--- src/rtl/graph_result_capture.sv ---
// graph_result_capture
// Samples the four result bits {q4,q3,q2,q1} on enabled edges and logs a
// timestamped entry into a small FIFO whenever the vector changes. The first
// enabled edge after reset or clear is always logged. When the FIFO is full
// and nothing is popped, the entry is dropped, a sticky overflow flag is set
// and a saturating drop counter is bumped. The producer side never stalls.
module graph_result_capture #(
    parameter int DEPTH = 4,
    parameter int TS_W  = 8
) (
    input  logic                     clk,
    input  logic                     rst,
    input  logic                     clr,
    input  logic                     en,
    input  logic                     q1,
    input  logic                     q2,
    input  logic                     q3,
    input  logic                     q4,
    output logic                     out_valid,
    input  logic                     out_ready,
    output logic [TS_W+3:0]          out_data,
    output logic [$clog2(DEPTH):0]   level,
    output logic                     overflow,
    output logic [7:0]               drop_cnt
);

    localparam int AW = $clog2(DEPTH);
    localparam logic [AW:0] FULL_LVL = (AW+1)'(DEPTH);

    logic [3:0]      cur;
    logic [TS_W-1:0] ts;
    logic [3:0]      prev;
    logic            first;

    // Pointers carry one extra wrap bit so full and empty are distinguishable.
    logic [AW:0]     wr_ptr;
    logic [AW:0]     rd_ptr;
    logic [TS_W+3:0] mem [DEPTH];

    logic empty;
    logic full;
    logic push_req;
    logic pop;
    logic push;
    logic drop;

    assign cur       = {q4, q3, q2, q1};
    assign level     = wr_ptr - rd_ptr;
    assign empty     = (level == '0);
    assign full      = (level == FULL_LVL);
    assign out_valid = !empty;
    assign out_data  = empty ? '0 : mem[rd_ptr[AW-1:0]];

    // Push/pop/drop decisions; a full FIFO still accepts a push when the head leaves.
    always_comb begin
        push_req = en && (first || (cur != prev));
        pop      = !empty && out_ready;
        push     = push_req && (!full || pop);
        drop     = push_req && full && !pop;
    end

    // Sampler state, FIFO pointers and overflow bookkeeping.
    always_ff @(posedge clk or negedge rst) begin
        if (!rst) begin
            ts       <= '0;
            prev     <= '0;
            first    <= 1'b1;
            wr_ptr   <= '0;
            rd_ptr   <= '0;
            overflow <= 1'b0;
            drop_cnt <= '0;
        end else if (clr) begin
            ts       <= '0;
            prev     <= '0;
            first    <= 1'b1;
            wr_ptr   <= '0;
            rd_ptr   <= '0;
            overflow <= 1'b0;
            drop_cnt <= '0;
        end else begin
            if (en) begin
                ts    <= ts + 1'b1;
                prev  <= cur;
                first <= 1'b0;
            end
            if (push) begin
                wr_ptr <= wr_ptr + 1'b1;
            end
            if (pop) begin
                rd_ptr <= rd_ptr + 1'b1;
            end
            if (drop) begin
                overflow <= 1'b1;
                if (drop_cnt != 8'hFF) begin
                    drop_cnt <= drop_cnt + 8'd1;
                end
            end
        end
    end

    // Entry storage; a write under clr is harmless because the pointers clear.
    always_ff @(posedge clk) begin
        if (push) begin
            mem[wr_ptr[AW-1:0]] <= {ts, cur};
        end
    end

endmodule

--- config.mk ---
export PLATFORM = ihp-sg13g2
export DESIGN_NAME = graph_result_capture
export DESIGN_NICKNAME = d
export VERILOG_FILES = /design/src/rtl/graph_result_capture.sv
export SDC_FILE = /design/constraint.sdc
export NUM_CORES = 1
export LEC_CHECK = 0
export ABC_AREA = 1
export ABC_CLOCK_PERIOD_IN_PS = 1500
export BUFFER_PORTS_ARGS = -buffer_cell sg13g2_buf_2
export CORE_ASPECT_RATIO = 1.2
export CORE_MARGIN = 35
export CORE_UTILIZATION = 50
export DETAILED_ROUTE_END_ITERATION = 16
export HOLD_SLACK_MARGIN = 0.12
export PLACE_DENSITY = 0.77
export SYNTH_ARGS = -nofsm -noshare
export SYNTH_HDL_FRONTEND = slang
export SYNTH_SLANG_ARGS = --single-unit
--- constraint.sdc ---
create_clock -name clk -period 1.5 [get_ports clk]
set_input_delay 0.3 -clock clk [delete_from_list [all_inputs] [get_ports clk]]
set_output_delay 0.3 -clock clk [all_outputs]
set_load 0.01 [all_outputs]
# ---- Word-level counts from Yosys, hierarchy flattened
# Memory sizes are Yosys's and may differ from the RTL's.
# Index checks and enable logic that the tools add are counted.
dict set report totals {
  ff_bits 28
  ram_bits 48
  mem_count 1
  word_cells 51
}
dict set report classes {
  eq_ne 3
  n_mux 18
  n_reduce_logical 17
  add_sub_neg 5
}
# memory depth width read_ports rd_ports_with_merged_regs wr line_no
set memory_table {}
lappend memory_table {mem 4 12 1 0 1 38} ;# logic [TS_W+3:0] mem [DEPTH];
# cell n
set op_table {}
lappend op_table {{$mux W8} 5}
lappend op_table {{$add A8 B1 Y8 const B} 2}
lappend op_table {{$mux W12} 1}
lappend op_table {{$mux W3} 4}
lappend op_table {{$reduce_bool A2 Y1} 5}
lappend op_table {{$mux W4} 2}
lappend op_table {{$ne A8 B8 Y1 const B} 1}
lappend op_table {{$add A3 B1 Y3 const B} 2}
lappend op_table {{$mux W1} 6}
lappend op_table {{$logic_and A1 B1 Y1} 5}
lappend op_table {{$ne A4 B4 Y1} 1}
lappend op_table {{$eq A3 B3 Y1 const B} 1}
lappend op_table {{$logic_not A1 Y1} 3}
lappend op_table {{$logic_not A3 Y1} 1}
lappend op_table {{$sub A3 B3 Y3} 1}
lappend op_table {{$logic_or A1 B1 Y1} 2}
lappend op_table {{$reduce_and A2 Y1} 1}

# ---- Logic depth before layout (Yosys ltp)
# Gate-level depths: netlist of the first run.
dict set report logic_depth {
  depth_word 8
  depth_mapped 11
}

# ---- Worst setup path before layout of the first run
# Ideal clock, no wire load.
dict set report synth_timing {
  path_kind {reg-to-output}
  from {register wr_ptr[1]}
  to {output port out_data[10]}
  arrival_time_ns 0.975
  path_slack_ns 0.225
  t_required_ns 1.200
  path_buffers 1
  stages_incl_launch_ff 9
  path_cell_list {dfrbpq_1 > inv_2 > nor2_1 > a21oi_2 > xnor2_1 > nand2b_1 > inv_1 > buf_2 > nor2_1}
}
dict set report synth_via {
  elab_chain_cells 3
}
# item line_no
set synth_rtl {}
lappend synth_rtl {{start: declaration} 36} ;# logic [AW:0] wr_ptr;
lappend synth_rtl {{start signal: assignment} 87} ;# wr_ptr <= wr_ptr + 1'b1;
lappend synth_rtl {{$sub A3 B3 Y3} 48} ;# assign level = wr_ptr - rd_ptr;
lappend synth_rtl {{$logic_not A3 Y1} 49} ;# assign empty = (level == '0);
lappend synth_rtl {{$mux W12} 52} ;# assign out_data = empty ? '0 : mem[rd_ptr[AW-1:0]];
lappend synth_rtl {{end: declaration} 21} ;# output logic [TS_W+3:0] out_data,
# Every way passes these cells.

# ---- Worst setup path after layout of the first run
dict set report layout_timing {
  from {register wr_ptr[1]}
  to {output port out_data[2]}
}
# Same word-level chain as after synthesis.

==> impl_metrics.ini, run 1 <==
[pwr]
p_leak_nw = 359
ir_worst_vdd_mv = 7.40
cellPowerDensity_nw_per_um2 = 687
p_clk_share_pct = 22.7
intPower_mw = 4.54
sw_frac_of_total_pct = 22.5
p_total_mw = 5.86
power.switching_mw = 1.32
pwr-share-seq_pct = 58.0
combPwrFrac_pct = 19.3

[global_route]
first_global_vias = 3498
antenna_found_initial = 0
grt_first_pass_wirelength_mm = 22.5
grt_usage_pct = 5.57
grt-ovfl-total = 0
grt_max_degree = 17

[route]
drt-initial-drc-count = 208
wire_per_inst_um = 23.3
ant_nets = 0
firstDrtPassIters = 4
wl_mm = 14.2
vias_per_cell = 5.63
drc = 0
num_vias = 3428

[synth]
synthMuxAreaShare_pct = 0
synth_xor_area_share_pct = 2.06
ys_seq_area_share_pct = 52.7
ys_ff_latch = 76
synthCells = 466
synth_comb_area_leader = simple AND/OR/NAND/NOR gates
synth_compound_area_share_pct = 11.8
synth_warnings = 1
syn_area_um2 = 7060
yosys.area_share.simple_pct = 25.5
ys_types = 29
avgSynthCellArea_um2 = 15.2

[clocking]
cts_buffers = 17
cts-root-buf = buf_4
cts_tree = built
cts-htree-levels = 4
cts-hold-fix-buffers = 0
cts_max_path_buffers = 2
clk_pin_slew_ns = 0.03
clock_latency_ns = 0.34
clock_sinks = 76

[timing]
finalWorstPathRequiredPeriod_ns = 1.55
grt_setup_unrepaired = true
drv_fanout = 1
setup_slack_ns = -0.0501
fmax_ghz = 0.645
max_slew_margin_pct = 87.9
skew_ns = 0.00843
tightest_slew_ns = 0.304
setup_violations = 11
finalCritPeriodShare_pct = 103
drv_slew = 0
finalHoldViolCount = 0

[run_status]
violations = fanout limit, setup timing
outcome = finished with violations

[worst_setup_path]
required_ns = 1.20
crit_arrival_ns = 1.25
crit_family = buffers and inverters
rr_worst_depth = 10
r2r_setup_slack_ns = 0.11
worstPathCellList = inv_4 > nand2_2 > a21oi_2 > xnor2_1 > nand2b_1 > inv_2 > buf_8 > nor2_2 > buf_2
start_kind = register
slowest_delay_ns = 0.21
cp.depth = 9
path_buf_inv = 4
worst_setup_path_end_kind = primary output
crit_path_max_fanout = 8
worstSetupPathType = register to primary output
worst_path_max_delay_cell = dfrbpq_2

[layout]
fin_area_um2 = 8540
layout-drive-gt1-share_pct = 17.2
antenna_cells = 0
fillCellCount = 680
areaGrowthSynthToFinish_pct = 20.9
utilization_pct = 63.4
final_nets = 616

[place]
place.gp.congestion = 0.498
hpwlAfterDp_mm = 10.8
port_buffers = 33
place_area_um2 = 7820

[floorplan]
dieArea_um2 = 35700
rows = 33
tapCellCount = 0
core_area_um2 = 13500
ioPinCount = 34
die_y_um = 200
die_width_um = 178
initial_core_util_pct = 52.4

[min_path]
min_path_type = input port to register
whs_path_depth = 3

[job]
cap_violations = 0
[worst paths after layout]
kind | start | to
worst max-delay path | wr_ptr[1]$_DFFE_PN0P_ | out_data[2]
worst min-delay path | q4 | mem[2][3]$_DFFE_PP_
worst max register to register | rd_ptr[0]$_DFFE_PN0P_ | drop_cnt[3]$_DFFE_PN0P_
worst min register to register | mem[1][7]$_DFFE_PP_ | mem[1][7]$_DFFE_PP_
max in group asynchronous | rst | ts[4]$_DFFE_PN0P_
min in group asynchronous | rst | drop_cnt[4]$_DFFE_PN0P_
[layout make-up]
class | count | area (um^2) | area share, %
Tie cell | 48 | 348 | 4.08
Multi-Input combinational cell | 320 | 2830 | 33.2
Clock buffer | 17 | 392 | 4.59
Timing Repair Buffer | 97 | 927 | 10.9
Sequential cell | 76 | 3730 | 43.7
Inverter | 47 | 283 | 3.32
Clock inverter | 4 | 21.8 | 0.255
[cell usage in the layout, fill, tap and decap left out]
cell type,count
buf_8,24
inv_4,2
o21ai_1,37
buf_4,4
dfrbpq_1,70
inv_2,2
dfrbpq_2,6
and2_1,2
a21oi_2,1
buf_1,47
inv_1,46
nand2_2,5
nor2_2,17
nand3_1,27
nand2b_1,2
buf_2,39
nand3b_1,1
tiehi,48
a21oi_1,34
nor3_1,8
nor2b_2,2
xnor2_1,9
inv_8,1
a221oi_1,12
xor2_1,1
nor2b_1,5
nor2_1,36
nor3_2,2
nand4_1,5
nand2_1,114
[sequential cells by signal, indices dropped and copies added (netlist names)]
name and count:
prev 4, wr_ptr 3, mem 48, drop_cnt 8, rd_ptr 3, ts 8
overflow 1, first 1
[cells in the mapped netlist, drive strengths merged]
cell,count,share of area (%)
a21oi,35,4.6
a221oi,12,2.5
and2,2,0.26
buf,22,4.0
dfrbpq,76,53
inv,47,3.9
nand2,119,12
nand2b,2,0.26
nand3,27,3.5
nand3b,1,0.18
nand4,5,0.77
nor2,53,5.7
nor2b,7,1.0
nor3,10,1.5
o21ai,37,4.8
tiehi,1,0.10
xnor2,9,1.8
xor2,1,0.21
[metrics by stage]
step                TNS (ns)  setup WS [ns]  cells  hold WS [ns]
floorplan                  0          0.225    513         0.269
global placement           0         0.0751    573         0.279
CTS                   -0.586        -0.0554    606         0.144
finish                -0.447        -0.0501    609         0.159
global route           -2.15         -0.195    609         0.140
detailed placement         0         0.0409    573         0.283
[what timing repair did]
item                                    CTS  global route
pin swaps                                11             3
endpoints found under the setup margin   12            36
resized for setup                        31            12
setup buffers                            12             8
[tightest hold or removal path: stages]
cell and delay [ns]:
buf_2 0.07, nand2_1 0.04, nand2_1 0.04
[kinds of logic after synthesis]
group,count (synthesis)
other,1
and+or+nand+nor,226
DFF,76
AOI/OAI and AO/OA,84
buffers and inverters,69
xor gates and xnor gates,10
[power by group through the flow]
stage / combinational [mW] / sequential (mW) / clock, mW
after detailed placement: 0.992 / 3.42 / 0
after floorplan: 0.625 / 3.37 / 0
after global routing: 1.26 / 3.43 / 1.43
after global placement: 0.973 / 3.41 / 0
after CTS: 1.10 / 3.40 / 1.35
final: 1.13 / 3.40 / 1.33
[per-layer routing]
metal	GRT usage, %	wire length (um)
Metal2	14.1	7720
Metal5	0	1
Metal3	8.50	5810
Metal4	0.249	672
No activity file was read; power rests on OpenSTA's default activity.
==> inputs of run 2 (changes only) <==
--- a/config.mk
+++ b/config.mk
@@ -14,6 +14,7 @@
 export DETAILED_ROUTE_END_ITERATION = 16
 export HOLD_SLACK_MARGIN = 0.12
 export PLACE_DENSITY = 0.77
+export SETUP_SLACK_MARGIN = 0.5
 export SYNTH_ARGS = -nofsm -noshare
 export SYNTH_HDL_FRONTEND = slang
 export SYNTH_SLANG_ARGS = --single-unit
==> impl_metrics.ini, run 2 (synthesized netlist as in run 1, its figures left out) <==
[run_status]
violations = fanout limit, setup timing
outcome = finished with violations

[route]
vias_per_cell = 5.76
firstDrtPassIters = 4
drt-initial-drc-count = 299
wire_per_inst_um = 25.3
num_vias = 3807
drc = 0
ant_nets = 0
wl_mm = 16.7

[min_path]
whs_path_depth = 3
min_path_type = input port to register

[layout]
areaGrowthSynthToFinish_pct = 37.6
largest_reg_flops = 48
final_nets = 657
layout-drive-gt1-share_pct = 36.9
antenna_cells = 0
final_cell_mix = buf_1 (70), nand2_1 (62), dfrbpq_1 (61)
final_common_cell = buf_1

[floorplan]
tapCellCount = 0
core_area_um2 = 13500
rows = 33
initial_core_util_pct = 52.4
die_width_um = 178
die_y_um = 200
dieArea_um2 = 35700
ioPinCount = 34

[timing]
grt_setup_unrepaired = true
drv_slew = 0
tightest_slew_ns = 0.234
finalHoldViolCount = 0
skew_ns = 0.00634
fmax_ghz = 0.612
setup_violations = 50
max_slew_margin_pct = 90.7
finalCritPeriodShare_pct = 109
setup_slack_ns = -0.135
timing.hold.ws_ns = 0.163
finalWorstPathRequiredPeriod_ns = 1.64
setup-tns-final_ns = -2.82
drv_fanout = 1

[worst_setup_path]
worstSetupPathType = register to primary output
crit_path_max_fanout = 8
worstPathCellList = xor2_1 > xnor2_1 > nand2b_2 > inv_4 > buf_16 > nor2_2 > buf_2
required_ns = 1.20
crit_family = XOR/XNOR gates
slowest_delay_ns = 0.21
worst_setup_path_end_kind = primary output
worst_path_max_delay_cell = xnor2_1
rr_worst_depth = 11
path_buf_inv = 3
cp.depth = 7
start_kind = register
crit_arrival_ns = 1.34

[clocking]
cts-hold-fix-buffers = 0
clk_pin_slew_ns = 0.03
clock_sinks = 76
clock_latency_ns = 0.34
cts-root-buf = buf_4
cts_buffers = 17
cts_tree = built
cts_max_path_buffers = 2
cts-htree-levels = 4

[pwr]
cellPowerDensity_nw_per_um2 = 668
sw_frac_of_total_pct = 24.1
intPower_mw = 4.92
p_clk_share_pct = 22.7
ir_worst_vdd_mv = 8.33
pwr-share-seq_pct = 53.0
combPwrFrac_pct = 24.2
p_leak_nw = 311
power.switching_mw = 1.57

[global_route]
grt-ovfl-total = 0
antenna_found_initial = 0
grt_max_degree = 17
first_global_vias = 3597
grt_usage_pct = 5.93
grt_first_pass_wirelength_mm = 24.1

[place]
place.gp.congestion = 0.495
hpwlAfterDp_mm = 10.9
pre_cts_ws_ns = -0.0129
port_buffers = 33

[job]
cap_violations = 0
-- run 2: through the flow --
step	utilization, %	area (um^2)	std cells	total power, mW
3_5_place_dp	59.3	7990	568	4.50
5_1_grt	72.1	9720	661	6.76
2_1_floorplan	-	7670	513	4.13
4_1_cts	69.4	9350	642	6.32
6_report	72.1	9720	661	6.49
3_3_place_gp	59.3	7990	568	4.46
-- run 2: metal layers --
metal | GRT usage, % | wire, um
Metal2 | 16.0 | 9140
Metal3 | 8.46 | 6330
Metal4 | 0.0870 | 1220
Metal5 | 0 | 24
-- run 2: worst paths after layout --
kind                                      endpoint                  start  slack, ns
setup / recovery                       out_data[4]  rd_ptr[2]$_DFFE_PN0P_      -0.14
hold / removal                 mem[1][0]$_DFFE_PP_                     q1       0.16
setup reg to reg               mem[0][6]$_DFFE_PP_  rd_ptr[2]$_DFFE_PN0P_      -0.08
hold reg to reg                mem[1][6]$_DFFE_PP_    mem[1][6]$_DFFE_PP_       0.29
max in group asynchronous        ts[1]$_DFFE_PN0P_                    rst       0.98
min in group asynchronous  drop_cnt[3]$_DFFE_PN0P_                    rst       0.22
-- run 2: cell type report --
cell class	instances	area [um^2]
clock inverter	4	21.8
inverter	47	337
clock buffer	28	472
fill	594	3750
tie	48	348
multi-input combinational	320	3200
timing repair buffer	138	1590
sequential	76	3750
-- run 2: what timing repair did --
item / in CTS / in global routing
gates cloned: 0 / 0
pin swaps: 30 / 34
resized for setup: 115 / 45
setup buffers: 42 / 19
endpoints found under the setup margin: 83 / 88
-- run 2: power by group through the flow --
stage                     clock [mW]  sequential [mW]  combinational, mW
final                           1.47             3.44               1.57
after detailed placement           0             3.44               1.06
after CTS                       1.49             3.43               1.40
after floorplan                    0             3.39              0.740
after global placement             0             3.43               1.03
after global routing            1.58             3.47               1.71
-- run 2: worst min-delay path: stages --
cell     delay [ns]
buf_2          0.08
nand3_1        0.05
nand2_1        0.04
